[src/rtl/bcam_upd_ctrl.sv]
// bcam_upd_ctrl: insert/delete update controller in front of a bcam.
// A request is looked up through the CAM match port. Depending on the result,
// an address is allocated or freed and written through the CAM write port.
// One response pulse per request reports a status code and the address involved.
//
// state | meaning
// ------+-----------------------------------------------------------
// IDLE  | ready for a request; the accept edge registers op/pattern
// LOOK  | waiting MLAT cycles for camMatch/camMAddr to settle
// WRITE | single-cycle camWEnb; bitmap and count update on this edge
// WAIT  | WLAT cycles so the next lookup sees the written entry
// RESP  | one-cycle rspValid pulse, then back to IDLE
module bcam_upd_ctrl #(
  parameter int              CAMD = 256,
  parameter int              CAMW = 32,
  parameter int              MLAT = 2,
  parameter int              WLAT = 2,
  parameter logic [CAMW-1:0] DELP = {CAMW{1'b1}},
  localparam int             AW   = $clog2(CAMD)
) (
  input  logic            clk,
  input  logic            rst,
  input  logic            reqValid,
  output logic            reqReady,
  input  logic            reqOp,
  input  logic [CAMW-1:0] reqPatt,
  output logic            rspValid,
  output logic [2:0]      rspStat,
  output logic [AW-1:0]   rspAddr,
  output logic            camWEnb,
  output logic [AW-1:0]   camWAddr,
  output logic [CAMW-1:0] camWPatt,
  output logic [CAMW-1:0] camMPatt,
  input  logic            camMatch,
  input  logic [AW-1:0]   camMAddr,
  output logic [AW:0]     count
);

  localparam logic [2:0] ST_OK       = 3'd0;
  localparam logic [2:0] ST_DUP      = 3'd1;
  localparam logic [2:0] ST_FULL     = 3'd2;
  localparam logic [2:0] ST_NOTFOUND = 3'd3;
  localparam logic [2:0] ST_RSVD     = 3'd4;

  localparam logic [2:0]  MLAT_LOAD = 3'(MLAT - 1);
  localparam logic [2:0]  WLAT_LOAD = 3'(WLAT - 1);
  localparam logic [AW:0] CNT_FULL  = (AW+1)'(CAMD);

  typedef enum logic [2:0] {
    S_IDLE  = 3'd0,
    S_LOOK  = 3'd1,
    S_WRITE = 3'd2,
    S_WAIT  = 3'd3,
    S_RESP  = 3'd4
  } state_t;

  state_t          state_q, state_d;
  logic            op_q, op_d;
  logic [CAMW-1:0] patt_q, patt_d;
  logic [2:0]      tmr_q, tmr_d;
  logic [AW-1:0]   waddr_q, waddr_d;
  logic [CAMW-1:0] wpatt_q, wpatt_d;
  logic [2:0]      stat_q, stat_d;
  logic [AW-1:0]   raddr_q, raddr_d;
  logic [CAMD-1:0] vld_q, vld_d;
  logic [AW:0]     count_q, count_d;
  logic [AW-1:0]   free_idx;

  // Lowest-index clear bit of the occupancy bitmap; only used when not full.
  always_comb begin
    free_idx = '0;
    for (int i = CAMD - 1; i >= 0; i--) begin
      if (!vld_q[i]) free_idx = AW'(i);
    end
  end

  // State register and datapath registers; reset aborts any in-flight request.
  always_ff @(posedge clk) begin
    if (rst) begin
      state_q <= S_IDLE;
      op_q    <= 1'b0;
      patt_q  <= '0;
      tmr_q   <= '0;
      waddr_q <= '0;
      wpatt_q <= '0;
      stat_q  <= '0;
      raddr_q <= '0;
      vld_q   <= '0;
      count_q <= '0;
    end else begin
      state_q <= state_d;
      op_q    <= op_d;
      patt_q  <= patt_d;
      tmr_q   <= tmr_d;
      waddr_q <= waddr_d;
      wpatt_q <= wpatt_d;
      stat_q  <= stat_d;
      raddr_q <= raddr_d;
      vld_q   <= vld_d;
      count_q <= count_d;
    end
  end

  // Next-state logic: accept, lookup decision, write bookkeeping, response.
  always_comb begin
    state_d = state_q;
    op_d    = op_q;
    patt_d  = patt_q;
    tmr_d   = tmr_q;
    waddr_d = waddr_q;
    wpatt_d = wpatt_q;
    stat_d  = stat_q;
    raddr_d = raddr_q;
    vld_d   = vld_q;
    count_d = count_q;
    case (state_q)
      S_IDLE: begin
        if (reqValid) begin
          op_d   = reqOp;
          patt_d = reqPatt;
          if (reqPatt == DELP) begin
            stat_d  = ST_RSVD;
            raddr_d = '0;
            state_d = S_RESP;
          end else begin
            tmr_d   = MLAT_LOAD;
            state_d = S_LOOK;
          end
        end
      end
      S_LOOK: begin
        if (tmr_q != 3'd0) begin
          tmr_d = tmr_q - 3'd1;
        end else if (!op_q) begin
          if (camMatch) begin
            stat_d  = ST_DUP;
            raddr_d = camMAddr;
            state_d = S_RESP;
          end else if (count_q == CNT_FULL) begin
            stat_d  = ST_FULL;
            raddr_d = '0;
            state_d = S_RESP;
          end else begin
            waddr_d = free_idx;
            wpatt_d = patt_q;
            state_d = S_WRITE;
          end
        end else begin
          if (camMatch) begin
            waddr_d = camMAddr;
            wpatt_d = DELP;
            state_d = S_WRITE;
          end else begin
            stat_d  = ST_NOTFOUND;
            raddr_d = '0;
            state_d = S_RESP;
          end
        end
      end
      S_WRITE: begin
        if (!op_q) begin
          vld_d[waddr_q] = 1'b1;
          count_d        = count_q + 1'b1;
        end else begin
          vld_d[waddr_q] = 1'b0;
          // Guarded so a bitmap/CAM disagreement can never underflow count.
          if (vld_q[waddr_q]) count_d = count_q - 1'b1;
        end
        tmr_d   = WLAT_LOAD;
        state_d = S_WAIT;
      end
      S_WAIT: begin
        if (tmr_q != 3'd0) begin
          tmr_d = tmr_q - 3'd1;
        end else begin
          stat_d  = ST_OK;
          raddr_d = waddr_q;
          state_d = S_RESP;
        end
      end
      S_RESP: begin
        state_d = S_IDLE;
      end
      default: begin
        state_d = S_IDLE;
      end
    endcase
  end

  // Strobes are masked during reset so an aborted request never writes.
  assign reqReady = (state_q == S_IDLE)  && !rst;
  assign rspValid = (state_q == S_RESP)  && !rst;
  assign camWEnb  = (state_q == S_WRITE) && !rst;
  assign rspStat  = stat_q;
  assign rspAddr  = raddr_q;
  assign camWAddr = waddr_q;
  assign camWPatt = wpatt_q;
  assign camMPatt = patt_q;
  assign count    = count_q;

endmodule

[config.mk]
export PLATFORM = ihp-sg13g2
export DESIGN_NAME = bcam_upd_ctrl
export DESIGN_NICKNAME = d
export VERILOG_FILES = /design/src/rtl/bcam_upd_ctrl.sv
export SDC_FILE = /design/constraint.sdc
export NUM_CORES = 1
export LEC_CHECK = 0
export BUFFER_PORTS_ARGS = -buffer_cell sg13g2_buf_4
export CAP_MARGIN = 20
export CELL_PAD_IN_SITES_DETAIL_PLACEMENT = 0
export CELL_PAD_IN_SITES_GLOBAL_PLACEMENT = 2
export CORE_ASPECT_RATIO = 2
export CORE_MARGIN = 17
export CORE_UTILIZATION = 42
export CTS_BUF_LIST = sg13g2_buf_8
export CTS_CLUSTER_SIZE = 6
export DETAILED_ROUTE_END_ITERATION = 6
export MAX_ROUTING_LAYER = Metal4
export PLACE_DENSITY_LB_ADDON = 0.1
export SETUP_SLACK_MARGIN = 0.15
export SLEW_MARGIN = 10
export SYNTH_ARGS = -nofsm -noshare
export SYNTH_HDL_FRONTEND = slang
export SYNTH_SLANG_ARGS = --single-unit
[constraint.sdc]
create_clock -name clk -period 2.2 [get_ports clk]
set_input_delay 0 -clock clk [delete_from_list [all_inputs] [get_ports clk]]
set_output_delay 0 -clock clk [all_outputs]
set_load 0.01 [all_outputs]
==> results by group, run 1 <==
Timing
  – Minimum clock period: 2.19 ns
  – Crit share post-route: 99.5%
  – Max Clk Rate: 0.457 GHz
  – Worst Tran Pin Value: 0.436 ns
  – Max-fanout violation count: 1
  – RSZ-0062 raised after global routing: yes
  – Slew margin rel.: 82.6%
  – Max Slew Vio Count: 0
  – Final setup fails: 0
  – Final Hold Vio Count: 0
  – Clk_skew: 0.0175 ns

Clock network
  – Clock Tree Root: buf_8
  – Htree depth: 4
  – Clock Sinks: 355
  – Clock slew at reported path FFs: 0.03 ns
  – Total CTS buffers: 77
  – Bufs on Longest Clock Path: 3
  – Worst skew pair latency: 0.36 ns
  – CTS tree: done

Finish
  – Area Growth Syn to Fin: 13.2%
  – Commonest non-fill, non-tap cell in the layout: a21oi_1
  – Util after Layout: 48.2%
  – Final nets: 3527
  – Share of layout cells above drive strength 1: 9.47%
  – Diode count: 0
  – Most frequent cells in the layout: a21oi_1 (394), buf_1 (378), o21ai_1 (357)
  – Final std cells w/o fill: 3486
  – Filler cell count: 6261

Outcome
  – Status: complete, but fails checks
  – Failing checks: fanout limit

Floorplanning
  – Initial cell density of the core: 42.5%
  – Core area: 104000 um^2
  – Die width: 263 um
  – Tap Cells: 0
  – Die Span Y: 492 um
  – Row cnt: 120
  – Ports: 140
  – DIE AREA: 129000 um^2

Logic synthesis
  – Synth cell types: 40
  – Syn. warnings: 1
  – Mapped Avg Cell Area: 15.1 um^2
  – Synth Flop Type: dfrbpq_1
  – Sequential area share after synthesis: 39.5%
  – Post-Syn Area: 44100 um^2
  – FF+latch count, synth: 355
  – Cells after Synth: 2924

Placement
  – Port Buffer Count: 139
  – DP HPWL: 110000 um
  – Placed Instances: 3352
  – GP Congestion: 0.706

Routing
  – Vias per cell: 6.96
  – Via count: 24300
  – Routed Antenna Nets: 0
  – Wire per inst: 38.6 um
  – Routed length on Metal3: 42900 um
  – Metal4 wire len: 15600 um
  – Drt total wl: 135000 um
  – Wl on Metal2: 76200 um
  – DRC Markers: 0
  – Initial DRC count: 2388
  – Drt pass-1 iters: 5

Worst setup path
  – Worst path arrival time: 2.42 ns
  – Crit path cell chain: buf_1 -> buf_2 -> nor2b_2 -> a22oi_1 -> a21o_1 -> nand3_1 -> nand3_1 -> buf_4 -> a221oi_1 -> buf_4 -> buf_8 -> nand2_2 -> xor2_1 -> nor2_1
  – CP bufs+invs: 5
  – Stages on the worst setup path: 14
  – Worst Setup Start Kind: flop
  – CP Data Required Time: 2.43 ns
  – Beginning of the critical path: camWAddr[3]$_SDFFE_PP0P_
  – CP top delay family: buffers and inverters
  – Critical path's slowest cell: nand3_1
  – FF-to-FF Start: camWAddr[3]$_SDFFE_PP0P_
  – Crit path kind: reg2reg
  – Critical path endpoint: count[6]$_SDFFE_PP0P_
  – R2R cell count: 14
  – R2R setup slack: 0.01 ns
  – R2r endpoint: count[6]$_SDFFE_PP0P_
  – Crit Path Max Fanout: 8
  – Setup crit end kind: flop
  – CP peak stage delay: 0.22 ns

Hold path
  – Hold wc startpoint: reqValid
  – Min-Delay Path Class: in2reg

Global route
  – Gr ovfl total: 0
  – Largest net degree at the start of global routing: 17
  – Total track usage: 18.4%
  – Vias in the first global route: 22400
  – First-pass GRT wire length: 190000 um
  – Antenna violations before repair: 2

Power and ir drop
  – Leak pwr: 3.56 uW
  – Pwr Density: 296 nW/um^2
  – Worst-case vdd ir drop: 0.00418 V

Run
  – # Max-Cap Violations: 0
## worst reg2reg max path, stage delays in order, from the launching register on
cell	delay [ns]
dfrbpq_1	0.18
buf_1	0.16
buf_2	0.20
nor2b_2	0.19
a22oi_1	0.10
a21o_1	0.14
nand3_1	0.05
nand3_1	0.22
buf_4	0.15
a221oi_1	0.22
buf_4	0.19
buf_8	0.09
nand2_2	0.04
xor2_1	0.10
nor2_1	0.06
## cells in the mapped netlist, drive strengths merged, types with 43 or more instances
cell type,count,area share (%)
dfrbpq,355,39
nand3,78,1.6
a21oi,395,8.1
nor2b,43,0.90
buf,519,12
o21ai,357,7.3
nand4,98,2.4
and2,47,0.97
mux4,60,5.2
nand2,216,3.6
or3,260,7.5
nor3,115,2.4
nor2,110,1.8
inv,66,0.82
## report_power, final
part	total, uW	switching [uW]	internal (uW)
logic	1170	647	522
clock network	4680	1970	2710
registers	8940	61.3	8880
## kinds of logic after synthesis
| kind of cell | share of synthesized area, % |
|---|---|
| and+or+nand+nor | 24.2 |
| AOI/OAI and AO/OA | 16.7 |
| buffers and inverters | 12.9 |
| DFF | 39.5 |
| muxes | 6.38 |
| xor gates and xnor gates | 0.395 |
| other | 0.0165 |
## repair_timing
item                       CTS  global route
gates resized for setup     19            14
hold buffers                43             0
setup endpoints to repair    9            22
pin swaps                    4             4
cloned                       0             0
setup buffers                2             6
hold endpoints to repair    55             0
## sequential cells by signal, summed over array words and instances (netlist names)
register	count
state_q	3
count	9
rspStat	3
rspAddr	8
vld_q	256
tmr_q	3
camWAddr	8
camWPatt	32
op_q	1
camMPatt	32
## cell type report
cell class	instances	area [um^2]	area share, %
Timing Repair Buffer	644	6610	13.2
Inverter	66	361	0.723
Clock buffer	81	1910	3.83
Tie cell	355	2580	5.16
Sequential cell	355	17400	34.9
Clock inverter	2	16.3	0.0327
Multi-Input combinational cell	1983	21000	42.2
## metal layers
metal   part of all wire [%]  GRT usage, %
Metal2                    57          38.8
Metal3                    32          14.7
Metal4                    12          2.59
Metal5                     0             -
## how the worst min path moves through the flow
stage                                endpoint  slack, ns  cells past startpoint
floorplan            camMPatt[0]$_SDFFE_PP0P_       0.11                      2
global placement    camMPatt[24]$_SDFFE_PP0P_       0.18                      3
detailed placement  camMPatt[24]$_SDFFE_PP0P_       0.18                      3
CTS                   state_q[1]$_SDFFE_PP0P_       0.02                      5
global route        camMPatt[30]$_SDFFE_PP0P_       0.05                      6
finish                state_q[1]$_SDFFE_PP0P_       0.07                      5
## metrics by stage
step                      setup slack (ns)  cell area [um^2]  power (uW)  setup TNS (ns)  hold slack (ns)
after floorplan                      0.564             46700        9710               0            0.106
after global placement             -0.0753             47000       10100          -0.144            0.177
after detailed placement           -0.0669             47000       10100          -0.133            0.176
after CTS                          -0.0122             49800       14800         -0.0204           0.0249
after global routing               -0.0781             49900       15200          -0.465           0.0480
final                               0.0112             49900       14800               0           0.0723
Note: power is estimated with default switching activity, not from simulation.
==> inputs of run 2 (changes only) <==
BUFFER_PORTS_ARGS = not set   (was -buffer_cell sg13g2_buf_4)
CORE_UTILIZATION = 43   (was 42)
DONT_BUFFER_PORTS = 1   (was not set)
==> run 2 against run 1 <==
  * The run ends with hold timing, fanout limit unresolved
  * Core utilization down 0.19 points
  * Total power down 1.0%
  * Global-route usage up 0.72 points
  * First-iteration DRC count down 3.1%
  * Clock skew up 0.010 ns
  * Fmax up 3.9%
  * Via count down 0.65%
  * Wire length up 2.0%
  * Worst setup slack better by 0.082 ns
  * Clock-buffer cell count unchanged
  * Die area down 2.1%
  * Combinational power down 18%
  * Highest routed layer unchanged
==> results by group, run 2 (synthesized netlist as in run 1, its figures left out) <==
Worst setup path
  – Crit path kind: reg2reg
  – Crit Path Max Fanout: 8 (unchanged)
  – Worst path arrival time: 2.33 ns (-0.09 ns)
  – Worst Setup Start Kind: flop
  – Setup crit end kind: flop
  – CP bufs+invs: 5 (unchanged)
  – Crit path cell chain: buf_16 -> buf_8 -> buf_8 -> mux4_1 -> mux4_1 -> a22oi_1 -> nand3_1 -> nand3_1 -> a221oi_1 -> buf_4 -> buf_1 -> nand2_2 -> xor2_1 -> nor2_1
  – Critical path's slowest cell: mux4_1
  – CP Data Required Time: 2.43 ns (about the same)
  – CP top delay family: buffers and inverters
  – CP peak stage delay: 0.22 ns (about the same)

Finish
  – Final nets: 3418 (-3.1%)
  – Largest Register: vld_q
  – Share of layout cells above drive strength 1: 6.40% (-3.1 points)
  – Most frequent cells in the layout: a21oi_1 (394), o21ai_1 (357), tiehi (355)
  – Max reg flops: 256 (unchanged)
  – Filler cell count: 6169 (-1.5%)
  – Area Growth Syn to Fin: 10.7%
  – Diode count: 0 (unchanged)
  – Commonest non-fill, non-tap cell in the layout: a21oi_1

Clock network
  – Total CTS buffers: 77 (unchanged)
  – Worst skew pair latency: 0.37 ns (about the same)
  – Htree depth: 4 (unchanged)
  – Clock Sinks: 355 (unchanged)
  – Clock slew at reported path FFs: 0.03 ns (about the same)
  – Bufs on Longest Clock Path: 3 (unchanged)
  – Clock Tree Root: buf_8
  – CTS tree: done

Global route
  – Total track usage: 19.1% (+0.72 points)
  – First-pass GRT wire length: 191000 um (+0.35%)
  – Gr ovfl total: 0 (unchanged)
  – Largest net degree at the start of global routing: 357 (+340)
  – Antenna violations before repair: 1 (-1)
  – Vias in the first global route: 22100 (-0.95%)

Timing
  – Max-fanout violation count: 3 (+2)
  – Hold WS: -0.185 ns (-0.258 ns)
  – Final Hold Vio Count: 227 (+227)
  – Crit share post-route: 95.8% (-3.7 points)
  – Minimum clock period: 2.11 ns (-0.0819 ns)
  – Fin worst setup slack: 0.0931 ns (+0.0819 ns)
  – Max Clk Rate: 0.475 GHz (+3.9%)
  – Slew margin rel.: 78.5% (-4.1 points)
  – RSZ-0062 raised after global routing: yes
  – Max Slew Vio Count: 0 (unchanged)
  – Worst Tran Pin Value: 0.538 ns (+0.102 ns)
  – Final setup fails: 0 (unchanged)
  – Clk_skew: 0.0276 ns (+0.0101 ns)

Outcome
  – Status: complete, but fails checks
  – Failing checks: hold timing, fanout limit

Hold path
  – Min-Delay Path Class: in2reg

Routing
  – Drt pass-1 iters: 5 (unchanged)
  – Vias per cell: 7.14 (+2.6%)
  – Initial DRC count: 2314 (-3.1%)
  – Via count: 24100 (-0.65%)
  – Drt total wl: 137000 um (+2.0%)
  – DRC Markers: 0 (unchanged)
  – Wire per inst: 40.7 um (+5.3%)
  – Routed Antenna Nets: 0 (unchanged)

Placement
  – GP Congestion: 0.754 (+6.8%)
  – Setup slack at placement: 0.00650 ns (+0.0734 ns)
  – Port Buffer Count: 0 (-100%)
  – DP HPWL: 108000 um (-2.2%)

Power and ir drop
  – Leak pwr: 3.49 uW (-1.9%)
  – Pwr Density: 300 nW/um^2 (+1.3%)
  – Worst-case vdd ir drop: 0.00728 V (+74%)
  – Total power: 14600 uW (-1.0%)

Floorplanning
  – Tap Cells: 0 (unchanged)
  – Initial cell density of the core: 43.3% (+0.81 points)
  – Ports: 140 (unchanged)
  – Die width: 260 um (-1.0%)
  – Die Span Y: 487 um (-1.1%)
  – Core area: 102000 um^2 (-1.9%)
  – Row cnt: 119 (-0.83%)
  – DIE AREA: 127000 um^2 (-2.1%)

Run
  – # Max-Cap Violations: 0 (unchanged)
## run 2: final cells by class
| cell class | instances | area, um^2 | share of cell area (%) |
|---|---|---|---|
| Tie cell | 355 | 2580 | 5.28 |
| Clock buffer | 81 | 1910 | 3.92 |
| Timing Repair Buffer | 535 | 5440 | 11.1 |
| Sequential cell | 355 | 17400 | 35.7 |
| Clock inverter | 2 | 16.3 | 0.0335 |
| Multi-Input combinational cell | 1983 | 21100 | 43.2 |
| Inverter | 66 | 363 | 0.744 |
## run 2: routing by layer
metal / global-route usage [%] / wire, um / vias to the layer above
Metal5: - / 0 / -
Metal4: 4.03 / 18400 / 0
Metal3: 15.5 / 44800 / 1468
Metal2: 38.9 / 74100 / 11600
Metal1: - / - / 11100
## run 2: final timing paths
kind                             from                 endpoint  slack, ns  cells after the start
max          camWAddr[0]$_SDFFE_PP0P_    count[6]$_SDFFE_PP0P_       0.09                     14
min                               rst  vld_q[116]$_SDFFE_PP0P_      -0.19                      1
max reg2reg  camWAddr[0]$_SDFFE_PP0P_    count[6]$_SDFFE_PP0P_       0.09                     14
min reg2reg     tmr_q[2]$_SDFFE_PP0P_    tmr_q[2]$_SDFFE_PP0P_       0.29                      2
## run 2: stage by stage
stage               instances  utilization [%]  instance area (um^2)  hold WS (ns)  setup TNS (ns)
floorplan                3278                -                 46700         0.106               0
global placement         3190             44.2                 45000         0.108        -0.00724
detailed placement       3192             44.3                 45000         0.110               0
CTS                      3359             47.6                 48400        -0.224               0
global route             3377             48.0                 48800        0.0205          -0.329
finish                   3377             48.0                 48800        -0.185               0
## run 2: repair_timing
action,CTS,global route
pin swaps,3,9
cloned,0,0
setup endpoints to repair,20,84
endpoints found under the hold margin,240,80
gates resized for setup,14,34
setup buffers,4,12
hold buffers,80,6
## run 2: power by group
part	total, uW	switching, uW	internal (uW)
combinational	961	542	419
clock	4710	2000	2710
sequential	8970	90.5	8880
==> inputs of run 3 (changes only) <==
--- a/config.mk
+++ b/config.mk
@@ -16,4 +16,5 @@
 export DETAILED_ROUTE_END_ITERATION = 6
 export DONT_BUFFER_PORTS = 1
+export HOLD_SLACK_MARGIN = 0.02
 export MAX_ROUTING_LAYER = Metal4
 export PLACE_DENSITY_LB_ADDON = 0.1
==> constraint.sdc (replaced) <==
create_clock -name clk -period 2.2 [get_ports clk]
set_input_delay 0.33 -clock clk [delete_from_list [all_inputs] [get_ports clk]]
set_output_delay 0.33 -clock clk [all_outputs]
set_load 0.01 [all_outputs]
==> run 3 against run 2 <==
  * The run ends with fanout limit, setup timing unresolved
  * Cell area down 3.5%
  * Die area unchanged
  * Wire length down 4.0%
  * First-iteration DRC count down 9.9%
  * Register-to-register slack worse by 0.18 ns
  * Critical path type unchanged
  * Critical endpoint is now count[0]$_SDFFE_PP0P_
==> results by group, run 3 (synthesized netlist as in run 1, its figures left out) <==
Global route
  – Gr ovfl total: 0 (unchanged)
  – Total track usage: 18.5% (-0.60 points)
  – First-pass GRT wire length: 186000 um (-2.5%)
  – Antenna violations before repair: 0 (-1)
  – Largest net degree at the start of global routing: 357 (unchanged)
  – Vias in the first global route: 21700 (-2.0%)

Hold path
  – Hold Path Depth: 1 (unchanged)
  – Hold wc startpoint: rst
  – Sink of the worst hold path: vld_q[234]$_SDFFE_PP0P_
  – Min-Delay Path Class: in2reg

Worst setup path
  – R2r endpoint: count[0]$_SDFFE_PP0P_
  – Setup crit end kind: flop
  – Worst path arrival time: 2.51 ns (+0.18 ns)
  – R2R cell count: 15 (+1)
  – CP peak stage delay: 0.26 ns (+0.04 ns)
  – FF-to-FF Start: camWAddr[0]$_SDFFE_PP0P_
  – Crit Path Max Fanout: 8 (unchanged)
  – CP bufs+invs: 7 (+2)
  – Worst Setup Start Kind: flop
  – CP Data Required Time: 2.42 ns (about the same)
  – Crit path cell chain: buf_16 -> buf_8 -> buf_16 -> mux4_1 -> mux4_1 -> a22oi_1 -> nand3_1 -> nand3_1 -> buf_1 -> a221oi_1 -> buf_4 -> buf_8 -> buf_1 -> xnor2_1 -> nor2_1
  – CP top delay family: buffers and inverters
  – Crit path kind: reg2reg
  – R2R setup slack: -0.09 ns (-0.18 ns)
  – Critical path's slowest cell: a221oi_1

Timing
  – Slew margin rel.: 69.5% (-9.1 points)
  – Final setup fails: 9 (+9)
  – Clk_skew: 0.0277 ns (+0.0000850 ns)
  – Crit share post-route: 104% (+8.3 points)
  – Minimum clock period: 2.29 ns (+0.183 ns)
  – Final Hold Vio Count: 0 (-100%)
  – Max Slew Vio Count: 0 (unchanged)
  – Fin worst setup slack: -0.0897 ns (-0.183 ns)
  – Hold WS: 0.0544 ns (+0.240 ns)
  – RSZ-0062 raised after global routing: yes
  – Worst Tran Pin Value: 0.766 ns (+0.228 ns)
  – Max-fanout violation count: 1 (-2)
  – Max Clk Rate: 0.437 GHz (-8.0%)

Placement
  – Setup slack at placement: -0.234 ns (-0.241 ns)
  – GP Congestion: 0.682 (-9.5%)
  – DP HPWL: 104000 um (-3.5%)
  – Port Buffer Count: 0 (unchanged)

Floorplanning
  – Core area: 102000 um^2 (unchanged)
  – Die Span Y: 487 um (unchanged)
  – Die width: 260 um (unchanged)
  – Ports: 140 (unchanged)
  – Row cnt: 119 (unchanged)
  – DIE AREA: 127000 um^2 (unchanged)
  – Tap Cells: 0 (unchanged)
  – Initial cell density of the core: 43.3% (unchanged)

Clock network
  – Clock Tree Root: buf_8
  – Bufs on Longest Clock Path: 3 (unchanged)
  – Worst skew pair latency: 0.37 ns (about the same)
  – Clock slew at reported path FFs: 0.03 ns (about the same)
  – Clock Sinks: 355 (unchanged)
  – CTS tree: done
  – Htree depth: 4 (unchanged)
  – Total CTS buffers: 77 (unchanged)

Outcome
  – Failing checks: fanout limit, setup timing
  – Status: complete, but fails checks

Power and ir drop
  – Net Sw Frac: 17.7% (-0.33 points)
  – Worst-case vdd ir drop: 0.00435 V (-40%)
  – Internal power: 11900 uW (-0.62%)
  – Power share of the clock group: 32.3% (about the same)
  – Combinational power share: 5.9% (-0.7 points)
  – Leak pwr: 3.56 uW (+2.0%)
  – Sequential Power Share: 61.9% (+0.7 points)
  – Pwr Density: 308 nW/um^2 (+2.5%)
  – Sw power: 2560 uW (-2.9%)

Finish
  – Most frequent cells in the layout: a21oi_1 (394), o21ai_1 (357), tiehi (355)
  – Area Growth Syn to Fin: 6.83%
  – Final nets: 3325 (-2.7%)
  – Commonest non-fill, non-tap cell in the layout: a21oi_1
  – Share of layout cells above drive strength 1: 5.97% (-0.43 points)
  – Filler cell count: 6259 (+1.5%)
  – Diode count: 0 (unchanged)
  – Largest Register: vld_q
  – Max reg flops: 256 (unchanged)

Routing
  – Via count: 23600 (-2.2%)
  – Drt pass-1 iters: 5 (unchanged)
  – Vias per cell: 7.18 (+0.57%)
  – Initial DRC count: 2085 (-9.9%)
  – Drt total wl: 132000 um (-4.0%)
  – Routed Antenna Nets: 0 (unchanged)
  – Wire per inst: 40.1 um (-1.3%)
  – DRC Markers: 0 (unchanged)

Run
  – # Max-Cap Violations: 0 (unchanged)
==> run 3: changes by cell type in the layout (fill, tap and decap cells not counted), moves of 3 or more <==
cell and change:
dlygate4sd3_1 -83, buf_2 +3, buf_4 -9, buf_16 -5
nand2_2 -7, nand2_1 +7
==> run 3: worst reg2reg max path, stage delays in order (launching register included) <==
cell and delay [ns]:
dfrbpq_2 0.22, buf_16 0.10, buf_8 0.08, buf_16 0.08
mux4_1 0.19, mux4_1 0.19, a22oi_1 0.12, nand3_1 0.08
nand3_1 0.19, buf_1 0.12, a221oi_1 0.26, buf_4 0.22
buf_8 0.09, buf_1 0.06, xnor2_1 0.09, nor2_1 0.05
==> run 3: metal layers <==
metal	routed length [um]	track usage, %	part of all wire (%)
Metal5	0	-	0
Metal4	15400	3.62	12
Metal2	72700	37.5	55
Metal3	43700	15.3	33
==> run 3: area by class of cell <==
| class | instances | area, um^2 | area share [%] |
|---|---|---|---|
| timing repair buffer | 442 | 3790 | 8.06 |
| clock buffer | 81 | 1910 | 4.06 |
| sequential | 355 | 17400 | 36.9 |
| inverter | 66 | 361 | 0.767 |
| clock inverter | 2 | 16.3 | 0.0347 |
| multi-input combinational | 1983 | 21000 | 44.7 |
| tie | 355 | 2580 | 5.47 |
==> run 3: stage by stage <==
stage	TNS [ns]	area [um^2]	power (uW)	std cells	util [%]
after global placement	-1.50	44900	9850	3188	44.1
final	-0.555	47100	14500	3284	46.3
after floorplan	0	46700	9710	3278	-
after CTS	-0.590	46900	14500	3279	46.1
after global routing	-1.54	47100	14900	3284	46.3
after detailed placement	-1.55	44900	9860	3190	44.1
==> run 3: worst max path at each step <==
stage	endpoint	slack, ns	depth (start not counted)	start
6_report	count[0]$_SDFFE_PP0P_	-0.09	15	camWAddr[0]$_SDFFE_PP0P_
2_1_floorplan	count[2]$_SDFFE_PP0P_	0.56	13	camWAddr[0]$_SDFFE_PP0P_
3_5_place_dp	count[1]$_SDFFE_PP0P_	-0.23	13	camWAddr[0]$_SDFFE_PP0P_
5_1_grt	count[0]$_SDFFE_PP0P_	-0.20	15	camWAddr[0]$_SDFFE_PP0P_
4_1_cts	count[0]$_SDFFE_PP0P_	-0.1	14	camWAddr[0]$_SDFFE_PP0P_
3_3_place_gp	count[1]$_SDFFE_PP0P_	-0.26	13	camWAddr[0]$_SDFFE_PP0P_
==> run 3: power groups by stage <==
stage	sequential [uW]	combinational (uW)	clock [uW]
floorplan	9010	700	0
CTS	8970	820	4710
global route	8970	927	4980
finish	8970	852	4670
global placement	9050	804	0
detailed placement	9050	812	0
==> run 3: what timing repair did <==
| item | CTS | global route |
|---|---|---|
| hold buffers | 0 | 1 |
| pin swaps | 6 | 6 |
| gates resized for setup | 11 | 20 |
| hold endpoints to repair | 0 | 1 |
| setup buffers | 6 | 4 |
| endpoints found under the setup margin | 32 | 78 |
